$ cat src/rtl/slon5_pkg.sv
// Shared types and constants for the slon5 block feeder.
package slon5_pkg;

  localparam int unsigned WORD_WIDTH  = 32;
  localparam int unsigned BLOCK_WORDS = 16;

  typedef logic [WORD_WIDTH-1:0]             Word_t;
  typedef logic [BLOCK_WORDS*WORD_WIDTH-1:0] Block_t;

  typedef enum logic [2:0] {
    StFill,
    StMark,
    StZero,
    StLen,
    StOut
  } FeederState_t;

  localparam Word_t PAD_MARK = {1'b1, {(WORD_WIDTH-1){1'b0}}};

endpackage

$ cat src/rtl/slon5_feeder.sv
// Packs a word stream into fixed-size blocks for the slon5 core.
// Define SLON5_FEEDER_PAD_EN for marker/zero/length padding; otherwise the tail is zero-filled.
module slon5_feeder
  import slon5_pkg::*;
#(
  parameter int unsigned WORD_WIDTH  = slon5_pkg::WORD_WIDTH,
  parameter int unsigned BLOCK_WORDS = slon5_pkg::BLOCK_WORDS
) (
  input  logic                              ref_clk,
  input  logic                              rst,
  input  logic [WORD_WIDTH-1:0]             in_data,
  input  logic                              in_valid,
  input  logic                              in_last,
  output logic                              in_ready,
  output logic [BLOCK_WORDS*WORD_WIDTH-1:0] blk_data,
  output logic                              blk_valid,
  output logic                              blk_final,
  input  logic                              blk_ready
);

  localparam int unsigned IdxW  = $clog2(BLOCK_WORDS + 1);
  localparam int unsigned SlotW = $clog2(BLOCK_WORDS);
  localparam logic [IdxW-1:0] IdxLast = IdxW'(BLOCK_WORDS - 1);
  localparam logic [IdxW-1:0] IdxOne  = IdxW'(1);

  FeederState_t          state;
  logic [WORD_WIDTH-1:0] buf_q [BLOCK_WORDS];
  logic [IdxW-1:0]       idx;
  logic [SlotW-1:0]      slot;
  logic                  accept;
  logic                  last_slot;

  assign slot      = idx[SlotW-1:0];
  assign accept    = in_valid && in_ready;
  assign last_slot = (idx == IdxLast);

`ifdef SLON5_FEEDER_PAD_EN
  localparam logic [IdxW-1:0]       IdxLen = IdxW'(BLOCK_WORDS - 2);
  localparam logic [WORD_WIDTH-1:0] Mark   = {1'b1, {(WORD_WIDTH-1){1'b0}}};

  logic [63:0]             bitlen;
  logic                    pad_pending;
  logic                    len_pending;
  logic [2*WORD_WIDTH-1:0] len_words;

  assign len_words = (2*WORD_WIDTH)'(bitlen);
`endif

  // Word 0 sits in the most significant slot.
  always_comb begin
    blk_data = '0;
    for (int i = 0; i < BLOCK_WORDS; i++) begin
      blk_data[(BLOCK_WORDS-1-i)*WORD_WIDTH +: WORD_WIDTH] = buf_q[i];
    end
  end

  always_ff @(posedge ref_clk) begin
    if (rst) begin
      state     <= StFill;
      idx       <= '0;
      in_ready  <= 1'b0;
      blk_valid <= 1'b0;
      blk_final <= 1'b0;
      for (int i = 0; i < BLOCK_WORDS; i++) buf_q[i] <= '0;
`ifdef SLON5_FEEDER_PAD_EN
      bitlen      <= '0;
      pad_pending <= 1'b0;
      len_pending <= 1'b0;
`endif
    end else begin
      unique case (state)
        StFill: begin
          in_ready <= 1'b1;
          if (accept) begin
            buf_q[slot] <= in_data;
            idx         <= idx + IdxOne;
`ifdef SLON5_FEEDER_PAD_EN
            bitlen <= bitlen + 64'(WORD_WIDTH);
`endif
            if (last_slot) begin
              state     <= StOut;
              in_ready  <= 1'b0;
              blk_valid <= 1'b1;
`ifdef SLON5_FEEDER_PAD_EN
              blk_final   <= 1'b0;
              pad_pending <= in_last;
`else
              blk_final <= in_last;
`endif
            end else if (in_last) begin
              in_ready <= 1'b0;
`ifdef SLON5_FEEDER_PAD_EN
              state <= StMark;
`else
              state <= StZero;
`endif
            end
          end
        end

`ifdef SLON5_FEEDER_PAD_EN
        StMark: begin
          buf_q[slot] <= Mark;
          idx         <= idx + IdxOne;
          state       <= StZero;
        end

        StZero: begin
          if (idx > IdxLen) begin
            // Length words do not fit: finish this block, length goes in the next one.
            if (idx <= IdxLast) buf_q[slot] <= '0;
            if (idx >= IdxLast) begin
              state       <= StOut;
              blk_valid   <= 1'b1;
              blk_final   <= 1'b0;
              len_pending <= 1'b1;
            end else begin
              idx <= idx + IdxOne;
            end
          end else if (idx == IdxLen) begin
            state <= StLen;
          end else begin
            buf_q[slot] <= '0;
            idx         <= idx + IdxOne;
          end
        end

        StLen: begin
          if (idx == IdxLen) begin
            buf_q[slot] <= len_words[2*WORD_WIDTH-1:WORD_WIDTH];
            idx         <= idx + IdxOne;
          end else begin
            buf_q[slot] <= len_words[WORD_WIDTH-1:0];
            state       <= StOut;
            blk_valid   <= 1'b1;
            blk_final   <= 1'b1;
          end
        end
`else
        StZero: begin
          buf_q[slot] <= '0;
          if (last_slot) begin
            state     <= StOut;
            blk_valid <= 1'b1;
            blk_final <= 1'b1;
          end else begin
            idx <= idx + IdxOne;
          end
        end
`endif

        StOut: begin
          if (blk_ready) begin
            blk_valid <= 1'b0;
            blk_final <= 1'b0;
            idx       <= '0;
            for (int i = 0; i < BLOCK_WORDS; i++) buf_q[i] <= '0;
`ifdef SLON5_FEEDER_PAD_EN
            pad_pending <= 1'b0;
            len_pending <= 1'b0;
            if (pad_pending) begin
              state <= StMark;
            end else if (len_pending) begin
              state <= StZero;
            end else begin
              state    <= StFill;
              in_ready <= 1'b1;
              if (blk_final) bitlen <= '0;
            end
`else
            state    <= StFill;
            in_ready <= 1'b1;
`endif
          end
        end

        default: state <= StFill;
      endcase
    end
  end

endmodule
$ cat config.mk
export PLATFORM = ihp-sg13g2
export DESIGN_NAME = slon5_feeder
export DESIGN_NICKNAME = d
export VERILOG_FILES = /design/src/rtl/slon5_pkg.sv /design/src/rtl/slon5_feeder.sv
export SDC_FILE = /design/constraint.sdc
export NUM_CORES = 1
export LEC_CHECK = 0
export BUFFER_PORTS_ARGS = -buffer_cell sg13g2_buf_4
export CAP_MARGIN = 30
export CORE_MARGIN = 30
export CORE_UTILIZATION = 58
export CTS_CLUSTER_SIZE = 7
export DETAILED_ROUTE_END_ITERATION = 16
export GPL_TIMING_DRIVEN = 0
export PLACE_DENSITY = 0.95
export SLEW_MARGIN = 20
export SYNTH_ARGS = -nofsm -noshare
export SYNTH_HDL_FRONTEND = slang
export SYNTH_SLANG_ARGS = --single-unit
$ cat constraint.sdc
create_clock -name ref_clk -period 2.7 [get_ports ref_clk]
set_input_delay 0.27 -clock ref_clk [delete_from_list [all_inputs] [get_ports ref_clk]]
set_output_delay 0.27 -clock ref_clk [all_outputs]
set_load 0.03 [all_outputs]
==> results of run 1 <==
## registers in the layout, indices dropped and copies added (netlist names)
name and cells:
state 2, blk_valid 1, buf_q 512, blk_final 1, idx 5, in_ready 1
## cell usage after synthesis
| master | n | area, µm² |
|---|---|---|
| tiehi | 1 | 7.26 |
| nor2b_1 | 6 | 54.4 |
| nand2b_1 | 3 | 27.2 |
| and4_1 | 1 | 14.5 |
| nand4_1 | 17 | 185 |
| or2_2 | 1 | 10.9 |
| nor2_1 | 6 | 43.5 |
| nand3_1 | 516 | 4680 |
| dfrbpq_1 | 522 | 25600 |
| o21ai_1 | 516 | 4680 |
| buf_4 | 82 | 1190 |
| nand2_2 | 32 | 348 |
| a22oi_1 | 3 | 32.5 |
| nor2b_2 | 3 | 38.1 |
| nand2_1 | 5 | 36.3 |
| nor3_1 | 2 | 18.1 |
| buf_1 | 2 | 14.5 |
| buf_2 | 33 | 299 |
| or4_1 | 2 | 29.0 |
| buf_16 | 7 | 318 |
| inv_1 | 5 | 27.2 |
| nor2_2 | 1 | 10.9 |
| a21oi_1 | 9 | 81.6 |
| a21o_1 | 1 | 12.7 |
| buf_8 | 94 | 2220 |
| nand3b_1 | 4 | 50.8 |
| and2_1 | 4 | 36.3 |
| a221oi_1 | 2 | 29.0 |
## metrics by stage
| step | area, µm² | utilization (%) | cells | total power [W] | worst slack [ns] |
|---|---|---|---|---|---|
| after floorplan | 43800 | - | 2401 | 0.0111 | 1.56 |
| after global placement | 51800 | 75.7 | 2951 | 0.0114 | 1.34 |
| after detailed placement | 53400 | 77.9 | 3163 | 0.0115 | 0.212 |
| after CTS | 57800 | 84.4 | 3262 | 0.0193 | 0.105 |
| after global routing | 57800 | 84.4 | 3262 | 0.0197 | 0.0760 |
| final | 57800 | 84.4 | 3262 | 0.0195 | 0.0732 |
## cell families after synthesis
kind of cell	share of synthesized area, %
AO/OA/AOI/OAI	12.1
buffers and inverters	10.1
flip-flops	63.8
other	0.0181
AND/OR/NAND/NOR	13.9
## layout by cell type (no fill, tap or decap), types with 3 or more instances in the layout
cell        n
nand2_2    32
nand4_1    17
nor2_1      6
inv_1       5
nand2b_1    3
buf_4     632
buf_8      96
nand2_1     5
nand3_1   516
buf_2      34
a22oi_1     3
and2_1      4
nand3b_1    4
a21oi_1     9
nor2b_2     3
buf_16    103
tiehi     522
nor2b_1     6
dfrbpq_1  522
buf_1     213
o21ai_1   516
## layout make-up
cell class	instances	area, µm²
Sequential cell	522	25600
Fill cell	1856	10700
Multi-Input combinational cell	1134	10400
Timing Repair Buffer	763	9540
Clock buffer	98	4400
Buffer	218	4040
Tie cell	522	3790
Inverter	5	27.2
## per-layer routing
metal | vias to the layer above | part of all wire (%) | track usage (%)
Metal1 | 9390 | - | -
Metal2 | 11624 | 43 | 47.0
Metal3 | 2513 | 40 | 28.1
Metal4 | 122 | 16 | 7.41
Metal5 | - | 0.75 | 0.195
## report_power, final
group / switching (W) / internal, W
logic: 0.000659 / 0.000277
registers: 0.0000341 / 0.0106
clock network: 0.00273 / 0.00522
total: 0.00342 / 0.0161
## what timing repair did
action / in CTS / in global routing
resized for setup: 0 / 1
hold buffers: 1 / 0
setup endpoints to repair: 0 / 6
endpoints found under the hold margin: 2 / 0
## worst paths after layout
kind         slack, ns       endpoint
min reg2reg       0.29   buf_q[11][8]
max               0.07  buf_q[10][19]
min               0.11       state[2]
max reg2reg       0.17  buf_q[10][19]
## worst min-delay path, delay by kind of cell
family                 cells  cell delay (ns)
buffers and inverters      2             0.13
and+or+nand+nor            1             0.04
AOI/OAI and AO/OA          1             0.05
==> results.ini, run 1 <==
[detailed_routing]
wl_per_cell_um=50.7
viasPerCell=7.25
totalWireLength_um=165000
dr_total_vias=23649
metal4WireLength_um=26500
initialDrtViolationCount=3049
first_pass_iters=5
metal3_length_um=66000
drc=0
drt-metal2-wl_um=71600
ant_nets=0

[hold_path]
hold_class=input port to flop
hp-start=blk_ready
min_path_cells=4

[placement]
place_hpwl_um=118000
gp_congestion=0.625
numPortBuffers=550

[final_layout]
nets=3295
drive_gt1_share_pct=27.7
areaGrowthSynthToFinish_pct=44.2
antenna_cells=0

[grt]
grt.total_usage_pct=20.0
grt_pass1_vias=22087
grt_max_degree=17
grt_pass1_wl_um=223000
antenna_found_initial=0
grt-ovfl-total=0

[run]
cap_violations=0

[setup_path]
path_cells=dlygate4sd3_1 -> buf_16 -> buf_1 -> nor2_2 -> nand2_1 -> buf_8 -> buf_16 -> buf_1 -> nand2_2 -> buf_8 -> buf_1 -> o21ai_1
timing.rr.start=state[2]
crit_required_ns=2.94
cp-startpoint=rst
cp.depth=12
crit_top_cell=buf_1
cp-end-kind=flop
cp_max_fo=8
critPathBufInv=8
path_delay_family=buffers and inverters
critPathArrivalTime_ns=2.87
slowest_stage=dlygate4sd3_1
startpoint_type=input port
worst-r2r-cell-count=11
slowest_delay_ns=0.41
critPathKind=input port to flop

[floorplan]
io_pins=552
start_util_pct=58.5
core_area_um2=68500
tap_cells=0
fp-row-count=69
die-area_um2=104000
die_width_um=323
die_y_um=323

[logic_synthesis]
ys_seq_area_share_pct=63.8
syn_area_per_cell_um2=21.3
yosysWarnings=1
netlist_area_um2=40100
ys_types=28
ys_ff_latch=522
netlist_instances=1880

[sta]
min_period_over_period_pct=97.3
fmax_ghz=0.381
worst_pin_slew_ns=0.483
timing.final.hold_violations=0
final-max-slew-violation-count=0
hold_slack_ns=0.111
setup_violations=0
drv_fanout=1
slew_headroom_pct=80.7
tns_ns=0
min_period_ns=2.63
grt_setup_unrepaired=false
fin_skew_ns=0.0150

[clock_network]
post-cts-setup-buffers=0
cts_tree=built
cts_buffers=92
cts.sinks=522
cts-htree-levels=4
path_clk_slew_ns=0.03
clkLatencyLatePin_ns=0.43
cts.path.max_buffers=3
cts-root-buf=buf_8

[pwr]
cellPowerDensity_nw_per_um2=337
ir_drop_v=0.00593
p_leak_nw=1340

[run_status]
violations=max-fanout violations
outcome=finished, violations left

Power figures use the tool's default switching activity.
==> inputs of run 2 (changes only) <==
ABC_AREA = 1   (was unset)
CORE_UTILIZATION = 60   (was 58)
==> results.ini, run 2 <==
[run_status]
outcome=finished, violations left
violations=max-fanout violations

[setup_path]
cp-end-kind=flop
cp_max_fo=8
worst-r2r-cell-count=13
slowest_delay_ns=0.27
path_cells=buf_8 -> nor2_2 -> nand2_2 -> nand2_2 -> inv_4 -> buf_8 -> buf_1 -> buf_8 -> buf_1 -> buf_2 -> buf_1 -> nand3_1 -> nand2_1
r2r_slack_ns=0.57
r2r_end=buf_q[3][20]
crit_required_ns=2.90
cp-startpoint=state[1]
critPathArrivalTime_ns=2.33
startpoint_type=flop
slowest_stage=buf_1
critPathKind=flop to flop
timing.rr.start=state[1]

[final_layout]
finalNonFillerCells=3798
layout_common_cells=565 x buf_4, 522 x dfrbpq_1, 522 x tiehi, 495 x nand2_2, 474 x nand2_1
antenna_cells=0
largest-register=buf_q
areaGrowthSynthToFinish_pct=37.6
nets=3831
drive_gt1_share_pct=37.2
final_core_util_pct=83.4
largest_reg_flops=512
reg_top3=buf_q x512, idx x5, state x2
mostFrequentLayoutCell=buf_4

[detailed_routing]
totalWireLength_um=159000
ant_nets=0
dr_total_vias=23721
wl_per_cell_um=41.8
drc=0
initialDrtViolationCount=2321
viasPerCell=6.25
first_pass_iters=5

[logic_synthesis]
netlist_instances=2452
yosys-top-cells-count=522 x dfrbpq_1, 495 x nand2_2, 474 x nand2_1, 418 x nand3_1, 116 x buf_8
ys_ff_latch=522
synth_ff_type=dfrbpq_1
synthMuxAreaShare_pct=0
synth_top_area_cell=dfrbpq_1
synth_compound_area_share_pct=2.27
synth_comb_area_leader=simple AND/OR/NAND/NOR gates
ys_types=25
ys_seq_area_share_pct=55.0
yosysTopAreaCellShare_pct=55.0
synth_xor_area_share_pct=0
synth_area_leaders=dfrbpq_1 55%, nand2_2 12%, nand3_1 8.2%, nand2_1 7.4%, buf_8 5.9%
synth-simple-area-share_pct=28.4
yosysWarnings=1
syn_area_per_cell_um2=19.0
yosysMostFrequentCell=dfrbpq_1
netlist_area_um2=46500

[sta]
min_period_over_period_pct=78.8
slew_headroom_pct=82.4
setup_violations=0
grt_setup_unrepaired=false
drv_fanout=1
timing.final.hold_violations=0
fmax_ghz=0.470
final-max-slew-violation-count=0
fin_skew_ns=0.0144
setup_slack_ns=0.571
tns_ns=0
worst_pin_slew_ns=0.440
min_period_ns=2.13

[clock_network]
cts.path.max_buffers=3
cts-root-buf=buf_16
ctsHoldBuffers=0
cts_tree=built
cts_buffers=92
cts_resized=0
path_clk_slew_ns=0.03
clkLatencyLatePin_ns=0.33
cts-htree-levels=4
post-cts-setup-buffers=0
cts.sinks=522

[pwr]
ir_drop_v=0.0248
p_leak_nw=1550
power.total_w=0.0220
cellPowerDensity_nw_per_um2=344

[floorplan]
die_y_um=338
fp-row-count=73
die_width_um=338
core_area_um2=76700
tap_cells=0
io_pins=552
die-area_um2=114000
start_util_pct=60.6

[placement]
numPortBuffers=550
pre_cts_ws_ns=0.606
dp_cells=3700
place_hpwl_um=115000
gp_congestion=0.619

[grt]
grt_pass1_vias=22820
antenna_found_initial=0
grt-ovfl-total=0
grt_pass1_wl_um=216000
grt.total_usage_pct=17.7
grt_max_degree=17

[hold_path]
hold_class=input port to flop
min_path_cells=2
hp-start=rst
hold-path-endpoint=idx[1]

[run]
cap_violations=0

run 2: cell count changes in the layout (fill, tap and decap cells not counted), moves of 22 or more:
cell     change
nor2b_1     +28
buf_1       -35
buf_2       +22
nand2_1    +469
o21ai_1    -414
buf_4       -67
nand2_2    +463
nand3_1     -98
inv_1      +103
buf_16      +42
run 2: worst max path at each step:
stage | to | slack [ns] | cells after the start
floorplan | buf_q[10][10] | 1.49 | 11
global placement | buf_q[13][21] | 1.27 | 12
detailed placement | buf_q[3][23] | 0.61 | 12
CTS | buf_q[3][20] | 0.57 | 13
global route | buf_q[3][20] | 0.37 | 13
finish | buf_q[3][20] | 0.57 | 13
run 2: power breakdown:
part           total, W  internal [W]  switching, W
clock network   0.00786       0.00524       0.00262
logic           0.00318       0.00113       0.00205
registers        0.0110        0.0108      0.000116
total            0.0220        0.0172       0.00479
run 2: cell families after synthesis:
logic type,after synthesis
other,1
AOI/OAI and AO/OA,115
buffers and inverters,366
and+or+nand+nor,1448
DFF,522
run 2: layout make-up:
class | instances | area (µm²)
plain buffers | 236 | 5650
multi-input cells | 1563 | 14200
fillers | 2301 | 12700
clock buffers | 98 | 4420
tie cells | 522 | 3790
flip-flops and latches | 522 | 25600
inverters | 130 | 1010
repair buffers | 727 | 9270
run 2: layer usage:
layer | vias up | global-route usage [%] | wire (µm)
Metal4 | 74 | 4.61 | 19900
Metal5 | - | 0 | 575
Metal1 | 10342 | - | -
Metal2 | 11364 | 42.8 | 73500
Metal3 | 1941 | 25.6 | 64700
run 2: critical path, delay by kind of cell (launching register included):
| kind | cells | cell delay, ns |
|---|---|---|
| simple gates | 5 | 0.46 |
| buf+inv | 8 | 1.33 |
| flops | 1 | 0.20 |
run 2: stage by stage:
step | instance area (µm²) | hold WS [ns]
floorplan | 50300 | 0.349
global placement | 58200 | 0.278
detailed placement | 59500 | 0.282
CTS | 63900 | 0.0679
global route | 63900 | 0.0420
finish | 63900 | 0.113
==> inputs of run 3 (changes only) <==
ABC_AREA = 0   (was 1)
CORE_UTILIZATION = 54   (was 60)
PLACE_DENSITY = 0.92   (was 0.95)
clock period = 2.2 ns   (was 2.7 ns; I/O delays follow)
==> results.ini, run 3 (synthesis results as in run 1) <==
[sta]
slew_headroom_pct=82.6
setup_violations=0
fin_skew_ns=0.0103
min_period_over_period_pct=98.5
tns_ns=0
min_period_ns=2.17
final-max-slew-violation-count=0
hold_slack_ns=0.0465
worst_pin_slew_ns=0.436
timing.final.hold_violations=0
grt_setup_unrepaired=false
fmax_ghz=0.462
drv_fanout=1

[clock_network]
cts-root-buf=buf_8
clkLatencyLatePin_ns=0.42
cts_buffers=92
cts.path.max_buffers=3
cts.sinks=522
path_clk_slew_ns=0.03
cts-htree-levels=4
cts_tree=built

[setup_path]
startpoint_type=flop
cp-startpoint=state[2]
crit_required_ns=2.48
critPathKind=flop to flop
worst-r2r-cell-count=12
cp-endpoint=buf_q[6][14]
critPathArrivalTime_ns=2.45
cp-end-kind=flop
r2r_end=buf_q[6][14]
timing.rr.start=state[2]
cp_max_fo=8
r2r_slack_ns=0.03

[pwr]
ir_drop_v=0.0101
power.total_w=0.0239
p_leak_nw=1570
cellPowerDensity_nw_per_um2=409

[floorplan]
io_pins=552
die_width_um=332
tap_cells=0
core_area_um2=72900
fp-row-count=71
start_util_pct=55.0
die-area_um2=110000
die_y_um=332

[detailed_routing]
first_pass_iters=7
dr_total_vias=23576
initialDrtViolationCount=2802
viasPerCell=7.10
ant_nets=0
totalWireLength_um=161000
drc=0
wl_per_cell_um=48.4

[final_layout]
layout_common_cells=644 x buf_4, 522 x dfrbpq_1, 522 x tiehi, 516 x nand3_1, 516 x o21ai_1
reg_top3=buf_q x512, idx x5, state x2
mostFrequentLayoutCell=buf_4
final_area_um2=58400
nets=3355
areaGrowthSynthToFinish_pct=45.7
antenna_cells=0
largest_reg_flops=512
fill_cells=2295
largest-register=buf_q
drive_gt1_share_pct=28.0

[placement]
place_hpwl_um=115000
numPortBuffers=550
gp_congestion=0.628
place_area_um2=53400

[grt]
grt_pass1_wl_um=216000
grt_max_degree=17
grt_pass1_vias=21432
grt.total_usage_pct=18.1
antenna_found_initial=0
grt-ovfl-total=0

[run_status]
outcome=finished, violations left
violations=max-fanout violations

[hold_path]
min_path_cells=3
hold_class=input port to flop

[run]
cap_violations=0

[run 3: power by group]
part           total (W)  switching [W]  internal (W)
registers         0.0130      0.0000420        0.0130
clock network    0.00967        0.00327       0.00640
logic            0.00117       0.000801      0.000372
[run 3: worst max-delay path: stages (launching register included)]
cell      delay [ns]
dfrbpq_1        0.20
buf_16          0.09
buf_1           0.14
nor2_2          0.19
nand2_1         0.12
buf_8           0.13
buf_16          0.08
buf_1           0.22
nand2_2         0.09
buf_4           0.14
buf_8           0.10
buf_1           0.35
o21ai_1         0.17
[run 3: worst min-delay path by stage]
stage                  from           end
3_3_place_gp   buf_q[7][20]  buf_q[7][20]
5_1_grt             in_last      state[1]
2_1_floorplan        idx[4]        idx[4]
4_1_cts           blk_ready      state[2]
6_report            in_last      state[1]
3_5_place_dp   buf_q[8][25]  buf_q[8][25]
[run 3: stage by stage]
| step | util [%] | setup WS [ns] | std cells |
|---|---|---|---|
| after floorplan | - | 1.06 | 2401 |
| after global placement | 71.1 | 0.821 | 2951 |
| after detailed placement | 73.2 | -0.248 | 3163 |
| after CTS | 79.4 | 0.00299 | 3269 |
| after global routing | 80.1 | 0.00423 | 3322 |
| final | 80.1 | 0.0338 | 3322 |
[run 3: cell type report]
cell class / count / area, µm² / share of cell area (%)
tie: 522 / 3790 / 6.49
multi-input combinational: 1134 / 10400 / 17.9
sequential: 522 / 25600 / 43.8
buffer: 218 / 4040 / 6.92
timing repair buffer: 823 / 10100 / 17.3
clock buffer: 98 / 4400 / 7.54
inverter: 5 / 27.2 / 0.0466
[run 3: timing repair]
item / in CTS / in global routing
hold buffers: 1 / 1
pin swaps: 4 / 15
setup buffers: 7 / 52
resized for setup: 6 / 10
setup endpoints to repair: 309 / 199
cloned: 0 / 0
hold endpoints to repair: 1 / 1
[run 3: routing by layer]
layer   routed length, µm  vias to the layer above  global-route usage, %  part of all wire, %
Metal1                  -                     9527                      -                    -
Metal2              73100                    11665                   44.4                   45
Metal3              64900                     2312                   25.7                   40
Metal4              21700                       72                   4.11                   14
Metal5               1190                        -                  0.394                 0.74
